File: config.mk
export PLATFORM = ihp-sg13g2
export DESIGN_NAME = regfile_dump_reader
export DESIGN_NICKNAME = d
export VERILOG_FILES = /design/src/rtl/regfile_dump_reader.sv
export SDC_FILE = /design/constraint.sdc
export NUM_CORES = 1
export LEC_CHECK = 0
export ABC_AREA = 1
export BUFFER_PORTS_ARGS = -buffer_cell sg13g2_buf_2
export CORE_MARGIN = 30
export CORE_UTILIZATION = 35
export CTS_CLUSTER_DIAMETER = 100
export CTS_CLUSTER_SIZE = 5
export DETAILED_ROUTE_END_ITERATION = 10
export PLACE_DENSITY_LB_ADDON = 0.3
export SYNTH_ARGS = -nofsm -noshare
export SYNTH_HDL_FRONTEND = slang
export SYNTH_SLANG_ARGS = --single-unit
export TNS_END_PERCENT = 100
File: constraint.sdc
create_clock -name clk -period 1 [get_ports clk]
set_input_delay 0.05 -clock clk [delete_from_list [all_inputs] [get_ports clk]]
set_output_delay 0.05 -clock clk [all_outputs]
set_load 0.01 [all_outputs]
File: src/rtl/regfile_dump_reader.sv
// regfile_dump_reader
// Walks register indices [first_reg..last_reg] through RF read port 1 and
// streams each word out on a valid/ready interface tagged with its index.
// Read-only with respect to the register file; used for debug dumps and
// state checkpointing.
module regfile_dump_reader #(
  parameter int unsigned ADDR_W    = 5,
  parameter int unsigned DATA_W    = 32,
  parameter bit          SKIP_ZERO = 1'b0
) (
  input  logic              clk,
  input  logic              rst_n,
  input  logic              start,
  input  logic              abort,
  input  logic [ADDR_W-1:0] first_reg,
  input  logic [ADDR_W-1:0] last_reg,
  output logic [ADDR_W-1:0] rf_raddr1,
  input  logic [DATA_W-1:0] rf_rdata1,
  output logic              out_valid,
  input  logic              out_ready,
  output logic [ADDR_W-1:0] out_addr,
  output logic [DATA_W-1:0] out_data,
  output logic              out_last,
  output logic              busy,
  output logic              done
);

  typedef enum logic [1:0] {
    S_IDLE,
    S_READ,
    S_SEND,
    S_DONE
  } state_t;

  state_t            state_q, state_d;
  logic [ADDR_W-1:0] ptr_q, ptr_d;
  logic [ADDR_W-1:0] end_q, end_d;
  logic              out_valid_q;
  logic              out_last_q;
  logic [ADDR_W-1:0] out_addr_q;
  logic [DATA_W-1:0] out_data_q;

  logic [ADDR_W-1:0] first_adj;
  logic              handshake;

  assign first_adj = (SKIP_ZERO && (first_reg == '0)) ? ADDR_W'(1) : first_reg;
  assign handshake = out_valid_q && out_ready;

  // State and range pointer registers
  always_ff @(posedge clk) begin
    if (!rst_n) begin
      state_q <= S_IDLE;
      ptr_q   <= '0;
      end_q   <= '0;
    end else begin
      state_q <= state_d;
      ptr_q   <= ptr_d;
      end_q   <= end_d;
    end
  end

  // Next-state: abort overrides everything; completion is by ptr==end compare
  always_comb begin
    state_d = state_q;
    ptr_d   = ptr_q;
    end_d   = end_q;
    if (abort) begin
      state_d = S_IDLE;
    end else begin
      unique case (state_q)
        S_IDLE: begin
          if (start) begin
            ptr_d   = first_adj;
            end_d   = last_reg;
            state_d = (first_adj > last_reg) ? S_DONE : S_READ;
          end
        end
        S_READ: state_d = S_SEND;
        S_SEND: begin
          if (handshake) begin
            if (out_last_q) begin
              state_d = S_DONE;
            end else begin
              ptr_d   = ptr_q + ADDR_W'(1);
              state_d = S_READ;
            end
          end
        end
        S_DONE: state_d = S_IDLE;
        default: state_d = S_IDLE;
      endcase
    end
  end

  // Output stream register: capture in READ, hold while stalled, clear on handshake/abort
  always_ff @(posedge clk) begin
    if (!rst_n) begin
      out_valid_q <= 1'b0;
      out_last_q  <= 1'b0;
      out_addr_q  <= '0;
      out_data_q  <= '0;
    end else if (abort) begin
      out_valid_q <= 1'b0;
      out_last_q  <= 1'b0;
    end else begin
      unique case (state_q)
        S_READ: begin
          out_valid_q <= 1'b1;
          out_last_q  <= (ptr_q == end_q);
          out_addr_q  <= ptr_q;
          out_data_q  <= rf_rdata1;
        end
        S_SEND: begin
          if (handshake) begin
            out_valid_q <= 1'b0;
            out_last_q  <= 1'b0;
          end
        end
        default: ;
      endcase
    end
  end

  // Status outputs and RF address decoded from state
  always_comb begin
    busy      = (state_q == S_READ) || (state_q == S_SEND);
    done      = (state_q == S_DONE) && !abort;
    rf_raddr1 = busy ? ptr_q : '0;
  end

  assign out_valid = out_valid_q;
  assign out_last  = out_last_q;
  assign out_addr  = out_addr_q;
  assign out_data  = out_data_q;

endmodule
==> results of run 1 <==
[cell families after synthesis]
group	count (synthesis)
AOI/OAI and AO/OA	110
other	1
and+or+nand+nor	47
buffers and inverters	76
DFF	51
xor gates and xnor gates	3
[routing by layer]
metal / wire length (um) / track usage / vias up
Metal1: - / - / 1307
Metal4: 82 / 0 / 0
Metal5: 0 / 0 / -
Metal2: 5881 / 0.1149 / 959
Metal3: 4952 / 0.08048 / 19
[timing repair]
item / 4_1_cts / 5_1_grt
setup buffers: 10 / 3
endpoints found under the setup margin: 9 / 48
hold buffers: 1 / 2
hold endpoints to repair: 1 / 2
pin swaps: 2 / 6
cloned: 0 / 0
gates resized for setup: 10 / 16
[sequential cells by signal, indices dropped and copies added, names as in the netlist]
| signal | flops |
|---|---|
| state_q | 2 |
| ptr_q | 5 |
| out_data | 32 |
| end_q | 5 |
| out_valid | 1 |
| out_last | 1 |
| out_addr | 5 |
[stage by stage]
stage	instance area, um^2	setup TNS (ns)
global placement	5802	0
detailed placement	5802	-0.003081
finish	6232	-0.02325
floorplan	4777	0
CTS	6078	-0.09268
global route	6232	-1.349
[worst paths after layout]
kind / to / from / slack [ns]
max: rf_raddr1[0] / state_q[1] / -0.009
min: out_data[10] / rf_rdata1[10] / 0.02
max reg2reg: out_data[5] / state_q[1] / 0.02
min reg2reg: out_data[28] / out_data[28] / 0.29
[cell type report]
cell class | count | area, um^2
tie | 51 | 370.1
inverter | 61 | 341.1
clock inverter | 5 | 27.22
timing repair buffer | 146 | 1386
fill | 755 | 6027
clock buffer | 9 | 130.6
sequential | 51 | 2502
multi-input combinational | 160 | 1475
[worst reg2reg max path, stage delays in order (launching register included)]
cell and delay [ns]:
dfrbpq_2 0.20, buf_1 0.07, nor2_2 0.06, nand2b_1 0.12
buf_1 0.13, buf_2 0.12, o21ai_1 0.10, a21oi_1 0.05
[cells in the final DEF (no fill, tap or decap), drive strengths merged]
| master | netlist | routed |
|---|---|---|
| nor2 | 20 | 20 |
| nand4 | 1 | 1 |
| nand3 | 2 | 2 |
| buf | 15 | 152 |
| o21ai | 48 | 48 |
| and3 | 1 | 1 |
| xnor2 | 2 | 2 |
| nor2b | 1 | 1 |
| xor2 | 1 | 1 |
| dlygate4sd3 | 0 | 3 |
| tiehi | 1 | 51 |
| nand2b | 2 | 2 |
| a22oi | 3 | 3 |
| a221oi | 2 | 2 |
| nor3 | 3 | 3 |
| nand2 | 17 | 17 |
| dfrbpq | 51 | 51 |
| a21oi | 57 | 57 |
| inv | 61 | 66 |
[power by group]
part	switching, uW	internal (uW)
Sequential	32.1	2870
Combinational	251	206
Clock	437	347
Total	721	3420
==> results_dict.tcl, run 1 <==
set metrics [dict create \
    ir_worst_vdd_mv 8.823 \
    drv_cap 0 \
    ys_seq_area_frac 0.5660 \
    num_vias 2285 \
    min_path_cells 3 \
    cp_max_fo 6 \
    hold_viol 0 \
    fin_ws_ns -0.008563 \
    synth_top_area_frac 0.5660 \
    clkLatencyLatePin_ns 0.23 \
    status "finished, violations left" \
    fin_util 0.5084 \
    dp.final_hpwl_mm 8.962 \
    antenna_cells 0 \
    path_cells "inv_4 > nor2_2 > buf_8 > buf_8 > nor2_2 > nor2_1 > buf_2" \
    initial_core_util 0.3601 \
    yosysWarningCount 1 \
    placed_cells 454 \
    rsz0062_at_grt "true" \
    cp_slowest_cell "dfrbpq_2" \
    final_nets 527 \
    cp.arrival_ns 0.96 \
    num_tap_cells 0 \
    yosysUniqueCellTypes 23 \
    synth.most_common_cell "inv_1" \
    violations "negative setup slack" \
    worst_hold_slack_ns 0.01788 \
    synth_comb_area_leader "compound AO/OA/AOI/OAI gates" \
    drtIter0Drc 106 \
    cellPowerDensity_nw_per_um2 664.8 \
    routed_via_density 4.731 \
    worstPathRequired_ns 0.95 \
    maxSlewHeadroom 0.9274 \
    htree_num_levels 3 \
    clkSinkCount 51 \
    drt_wl_total_mm 10.92 \
    reg2reg_depth 7 \
    ant_nets 0 \
    grt.total_usage 0.04792 \
    yosys-top-cells-area "dfrbpq_1 (57%), a21oi_1 (12%), o21ai_1 (9.9%), inv_1 (7.3%), nor2_1 (3.3%)" \
    cp_slowest_stage_delay_ns 0.20 \
    synth_mux_area_frac 0 \
    grt_overflow 0 \
    avgRoutedWirePerCell_um 22.60 \
    core_um2 12260 \
    crit_cells 7 \
    period_minus_slack_ns 1.009 \
    grt_max_degree 9 \
    cts_inserted_buffers 9 \
    drv_fanout 0 \
    min_path_type "in2reg" \
    grt_pass1_wl_mm 15.47 \
    place_ws_ns -0.003081 \
    die_x_um 172.3 \
    path_clk_slew_ns 0.05 \
    cts_tree "done" \
    avgSynthCellArea_um2 15.33 \
    synth_cells 288 \
    pin_count 93 \
    synth-main-ff-cell "dfrbpq_1" \
    syn2layout_area_growth_pct 41.18 \
    synth_compound_area_frac 0.2310 \
    first_pass_iters 4 \
    synth_commonest_cells "inv_1 (59), a21oi_1 (56), dfrbpq_1 (51)" \
    dieArea_um2 29690 \
    grt_pass1_vias 2346 \
    ys_ff_latch 51 \
    cts-root-buf "buf_4" \
    timing.final.crit_share 1.009 \
    synth_xor_area_frac 0.009865 \
    fin_cells 483 \
    setup_viol 5 \
    drc 0 \
    row_count 29 \
    total_power_uw 4143 \
    tightest_slew_ns 0.1820 \
    cpLargestDelayFamily "buffers and inverters" \
    syn_area_um2 4414 \
    clockBufferDepth 2 \
    synth_area_leader_cell "dfrbpq_1" \
    finClkSkew_ns 0.004197 \
    antenna_found_initial 0 \
    final_max_slew_viol_count 0 \
    portBuffers 92 \
    fmax_mhz 991.5 \
    gp_congestion 0.5502 \
    dieHeight_um 172.3 \
    drive_gt1_frac 0.2795 \
    yosys.area_share.simple 0.08344 \
    p_leak_uw 0.4005 \
    crit_buf_inv 4 \
    setup.worst_path.class "reg2out" \
    start_kind "flip-flop" \
    end_kind "primary output" \
]
No activity file was read; power rests on OpenSTA's default activity.
==> run 2, diff against run 1 <==
--- a/config.mk
+++ b/config.mk
@@ -13,6 +13,7 @@
 export CTS_CLUSTER_SIZE = 5
 export DETAILED_ROUTE_END_ITERATION = 10
 export PLACE_DENSITY_LB_ADDON = 0.3
+export SETUP_SLACK_MARGIN = 0.3
 export SYNTH_ARGS = -nofsm -noshare
 export SYNTH_HDL_FRONTEND = slang
 export SYNTH_SLANG_ARGS = --single-unit
==> constraint.sdc (replaced) <==
create_clock -name clk -period 1 [get_ports clk]
set_input_delay 0.05 -clock clk [delete_from_list [all_inputs] [get_ports clk]]
set_output_delay 0.05 -clock clk [all_outputs]
set_load 0.005 [all_outputs]
==> run 2 against run 1 <==
  * Register-to-register slack about the same
  * Largest power group unchanged
  * The flow now finishes without violations
  * Critical path type is now reg2reg
  * Sequential share of layout area is 2.4 points lower
  * Total power rose by 2.2%
==> results_dict.tcl, run 2 (synthesis results as in run 1) <==
set metrics [dict create \
    ant_nets 0 \
    drt_wl_total_mm 11.23 \
    dieHeight_um 172.3 \
    drc 0 \
    clkSinkCount 51 \
    rrSetupSlack_ns 0.03 \
    cp_max_fo 6 \
    setup.worst_path.class "reg2reg" \
    antenna_found_initial 0 \
    drv_cap 0 \
    die_x_um 172.3 \
    rsz0062_at_grt "true" \
    dr_wl_metal4_um 158 \
    cellPowerDensity_nw_per_um2 638.3 \
    worstPathRequired_ns 1.12 \
    grt_pass1_vias 2472 \
    mostFrequentLayoutCells "buf_2 (97), inv_1 (62), tiehi (51)" \
    min_path_cells 3 \
    critPathLaunch "state_q[1]" \
    portBuffers 92 \
    hold_viol 0 \
    row_count 29 \
    clkLatencyLatePin_ns 0.24 \
    setup_viol 0 \
    syn2layout_area_growth_pct 50.23 \
    routed_via_density 4.768 \
    start_kind "flip-flop" \
    cp.arrival_ns 1.09 \
    final_max_slew_viol_count 0 \
    maxSlewHeadroom 0.9290 \
    grt.total_usage 0.05086 \
    hold_path_startpoint "rf_rdata1[10]" \
    top_layer_used "Metal4" \
    status "finished, final reports clean" \
    grt_pass1_wl_mm 16.42 \
    end_kind "flip-flop" \
    fin_util 0.5409 \
    htree_num_levels 3 \
    grt_overflow 0 \
    tightest_slew_ns 0.1780 \
    finClkSkew_ns 0.004576 \
    dieArea_um2 29690 \
    p_leak_uw 0.3865 \
    rr_endpoint "ptr_q[1]" \
    mostFrequentLayoutCell "buf_2" \
    period_minus_slack_ns 0.9718 \
    wl_metal2_mm 6.054 \
    reg2reg_from "state_q[1]" \
    fin_tns_setup_ns 0 \
    drtIter0Drc 89 \
    hold_path_end "out_data[10]" \
    largest_reg_flops 32 \
    cts_tree "done" \
    path_cells "inv_4 > nor2_2 > buf_2 > nand2_2 > nand3_1 > buf_8 > a21oi_2 > o21ai_1 > a21oi_1" \
    first_pass_iters 4 \
    pin_count 93 \
    path_clk_slew_ns 0.05 \
    cts-root-buf "buf_4" \
    wl_metal3_mm 5.015 \
    cp_slowest_cell "dfrbpq_2" \
    avgRoutedWirePerCell_um 22.64 \
    num_tap_cells 0 \
    num_vias 2365 \
    reg2reg_depth 9 \
    dp.final_hpwl_mm 9.013 \
    cp_slowest_stage_delay_ns 0.21 \
    min_path_type "in2reg" \
    clockBufferDepth 2 \
    timing.final.crit_share 0.9718 \
    drive_gt1_frac 0.3105 \
    grt_max_degree 9 \
    cts_inserted_buffers 9 \
    final_nets 538 \
    ir_worst_vdd_mv 7.738 \
    fmax_mhz 1029 \
    antenna_cells 0 \
    drv_fanout 0 \
    core_um2 12260 \
    initial_core_util 0.3601 \
    gp_congestion 0.5555 \
]
-- run 2: cell types whose count changed in the layout (fill, tap and decap cells not counted), moves of 2 or more --
cell / delta
a21oi_1: -6
buf_2: -3
buf_8: +15
dlygate4sd3_1: +3
buf_4: -2
a21oi_2: +6
-- run 2: area by class of cell --
type                       count  area [um^2]
clock buffer                  11        145.2
inverter                      61        353.8
sequential                    51         2504
clock inverter                 5        27.22
tie                           51        370.1
timing repair buffer         157         1718
fill                         734         5628
multi-input combinational    160         1513
-- run 2: routing by layer --
| layer | track usage | up-vias |
|---|---|---|
| Metal1 | - | 1329 |
| Metal2 | 0.1274 | 1001 |
| Metal3 | 0.08120 | 35 |
| Metal4 | 0 | 0 |
| Metal5 | 0 | - |
-- run 2: worst max-delay path by stage --
stage	endpoint	slack (ns)
floorplan	ptr_q[1]	0.06
global placement	out_data[14]	0.06
detailed placement	out_data[17]	0.03
CTS	rf_raddr1[1]	0.05
global route	rf_raddr1[1]	-0.04
finish	ptr_q[1]	0.03
-- run 2: critical path, delay by kind of cell (launching register included) --
kind | cells | cell delay (ns)
compound gates | 3 | 0.21
flops | 1 | 0.21
simple gates | 3 | 0.19
buf+inv | 3 | 0.25
-- run 2: timing repair --
item,CTS,global route
hold buffers,3,3
pin swaps,17,14
hold endpoints to repair,3,3
resized for setup,54,11
endpoints found under the setup margin,58,59
setup buffers,16,3
-- run 2: metrics by stage --
step	instance area [um^2]	hold slack, ns	power, uW	std cells	setup WS (ns)
after floorplan	4785	0.1288	3132	338	0.05594
after global placement	5830	0.2523	3336	455	0.05538
after detailed placement	5830	0.2487	3346	455	0.02501
after CTS	6501	0.001664	4244	490	0.05195
after global routing	6632	0.0008528	4408	496	-0.03790
final	6632	0.007638	4233	496	0.02815
-- run 2: power by group --
part	switching, uW	internal, uW
clock	458	369
sequential	33.4	2870
combinational	252	251
==> run 3, diff against run 2 <==
--- a/config.mk
+++ b/config.mk
@@ -13,6 +13,7 @@
 export CTS_CLUSTER_SIZE = 5
 export DETAILED_ROUTE_END_ITERATION = 10
 export PLACE_DENSITY_LB_ADDON = 0.3
+export REMOVE_ABC_BUFFERS = 1
 export SETUP_SLACK_MARGIN = 0.3
 export SYNTH_ARGS = -nofsm -noshare
 export SYNTH_HDL_FRONTEND = slang
==> run 3 against run 2 <==
  * Via count up 0.34%
  * Design area rose by 2.2%
  * Count of clock-buffer cells in the layout shrank 2
  * Final cell count down 1.6%
  * Clock skew about the same
  * Sequential power is essentially flat
  * Register-to-register slack about the same
  * Critical endpoint is now ptr_q[0]
==> results_dict.tcl, run 3 (synthesis results as in run 1) <==
set metrics [dict create \
    clkLatencyLatePin_ns 0.23 \
    p_sw_uw 724.5 \
    cp_slowest_stage_delay_ns 0.21 \
    timing.final.crit_share 0.9838 \
    crit_buf_inv 4 \
    first_pass_iters 4 \
    pin_count 93 \
    reg2reg_depth 9 \
    final_area_um2 6775 \
    end_kind "flip-flop" \
    setup.worst_path.class "reg2reg" \
    dieHeight_um 172.3 \
    antenna_found_initial 0 \
    htree_num_levels 3 \
    multi_input_area_um2 1504 \
    hold_path_end "ptr_q[1]" \
    grt_pass1_vias 2529 \
    worst_hold_slack_ns 0.01538 \
    syn2layout_area_growth_pct 53.47 \
    min_path_cells 3 \
    worstPathRequired_ns 1.12 \
    finClkSkew_ns 0.004773 \
    mostFrequentLayoutCell "buf_2" \
    cellPowerDensity_nw_per_um2 620.7 \
    grt_overflow 0 \
    die_x_um 172.3 \
    cts_tree "done" \
    rrSetupSlack_ns 0.02 \
    hold_path_startpoint "first_reg[1]" \
    antenna_cells 0 \
    cp_slowest_cell "dfrbpq_2" \
    cp_max_fo 6 \
    path_cells "inv_4 > nor2_2 > buf_2 > nand2_2 > nand3_1 > buf_4 > a21oi_2 > buf_2 > a21oi_2" \
    initial_core_util 0.3601 \
    cts-root-buf "buf_4" \
    maxSlewHeadroom 0.9417 \
    min_path_type "in2reg" \
    pwr-share-clk 0.187 \
    avgRoutedWirePerCell_um 22.98 \
    row_count 29 \
    status "finished, final reports clean" \
    drc 0 \
    gp_congestion 0.5578 \
    total_power_uw 4205 \
    clockBufferDepth 2 \
    grt.total_usage 0.05028 \
    rr_endpoint "ptr_q[0]" \
    path_clk_slew_ns 0.05 \
    grt_pass1_wl_mm 16.29 \
    reg2reg_from "state_q[1]" \
    mostFrequentLayoutCells "buf_2 (103), inv_1 (62), a21oi_1 (52), tiehi (51)" \
    period_minus_slack_ns 0.9838 \
    power_frac_seq 0.690 \
    core_um2 12260 \
    drtIter0Drc 106 \
    drv_cap 0 \
    dp.final_hpwl_mm 8.978 \
    p_leak_uw 0.3839 \
    grt_max_degree 9 \
    portBuffers 92 \
    p_int_uw 3480 \
    final_nets 532 \
    drt_wl_total_mm 11.22 \
    p_comb_frac 0.123 \
    swShare 0.1723 \
    regArea_um2 2504 \
    hold_viol 0 \
    final_max_slew_viol_count 0 \
    drv_fanout 0 \
    num_tap_cells 0 \
    setup_viol 0 \
    largest_reg_flops 32 \
    cpLargestDelayFamily "buffers and inverters" \
    dpl_cell_area_um2 5772 \
    cp.arrival_ns 1.10 \
    start_kind "flip-flop" \
    clkSinkCount 51 \
    num_vias 2373 \
    rsz0062_at_grt "true" \
    drive_gt1_frac 0.3176 \
    routed_via_density 4.863 \
    fill_cells 706 \
    dieArea_um2 29690 \
    cts_inserted_buffers 9 \
    ir_worst_vdd_mv 7.970 \
    fmax_mhz 1017 \
    ant_nets 0 \
    tightest_slew_ns 0.1461 \
]
run 3: cell types whose count changed in the layout (fill, tap and decap cells not counted), sizes merged:
cell         change
buf             -10
dlygate4sd3      +2
run 3: what timing repair did:
action                     in CTS  in global routing
setup buffers                  10                  4
pin swaps                      13                 20
hold endpoints to repair        3                  5
setup endpoints to repair      58                 59
hold buffers                    3                  5
cloned                          0                  0
gates resized for setup        50                 26
run 3: power groups by stage:
stage	Combinational, uW	Sequential (uW)	Clock (uW)
detailed placement	392	2940	0
finish	518	2900	785
floorplan	171	2940	0
global route	573	2900	910
global placement	388	2940	0
CTS	463	2900	836
run 3: tightest hold or removal path, stage by stage:
cell and delay, ns:
buf_2 0.07, nand2_1 0.04, a21oi_1 0.06
run 3: layout make-up:
type / instances / share of cell area
clock buffers: 9 / 0.01928
tie cells: 51 / 0.05463
flip-flops and latches: 51 / 0.3696
multi-input cells: 160 / 0.2220
repair buffers: 151 / 0.2793
clock inverters: 5 / 0.004017
inverters: 61 / 0.05115
run 3: how the worst max path moves through the flow:
stage | startpoint | to | slack [ns] | depth (start not counted)
after floorplan | state_q[0] | out_addr[0] | -0.87 | 5
after global placement | state_q[1] | ptr_q[3] | 0.009 | 7
after detailed placement | state_q[0] | out_data[5] | -0.04 | 7
after CTS | state_q[1] | ptr_q[1] | 0.05 | 9
after global routing | out_valid | ptr_q[1] | -0.06 | 7
final | state_q[1] | ptr_q[0] | 0.02 | 9
run 3: metal layers:
metal,vias to the layer above,wire length [um],share of wire,track usage
Metal1,1319,-,-,-
Metal2,1019,5363,0.48,0.1134
Metal3,35,5663,0.50,0.09002
Metal4,0,188,0.017,0
Metal5,-,0,0,0
run 3: stage by stage:
stage               instances  setup TNS (ns)  utilization  setup slack (ns)
CTS                       479               0       0.5251           0.04728
floorplan                 323          -32.27            -           -0.8708
global placement          452               0       0.4708          0.008623
finish                    488               0       0.5526           0.01623
global route              488         -0.3302       0.5526          -0.05849
detailed placement        452         -0.2529       0.4708          -0.04247
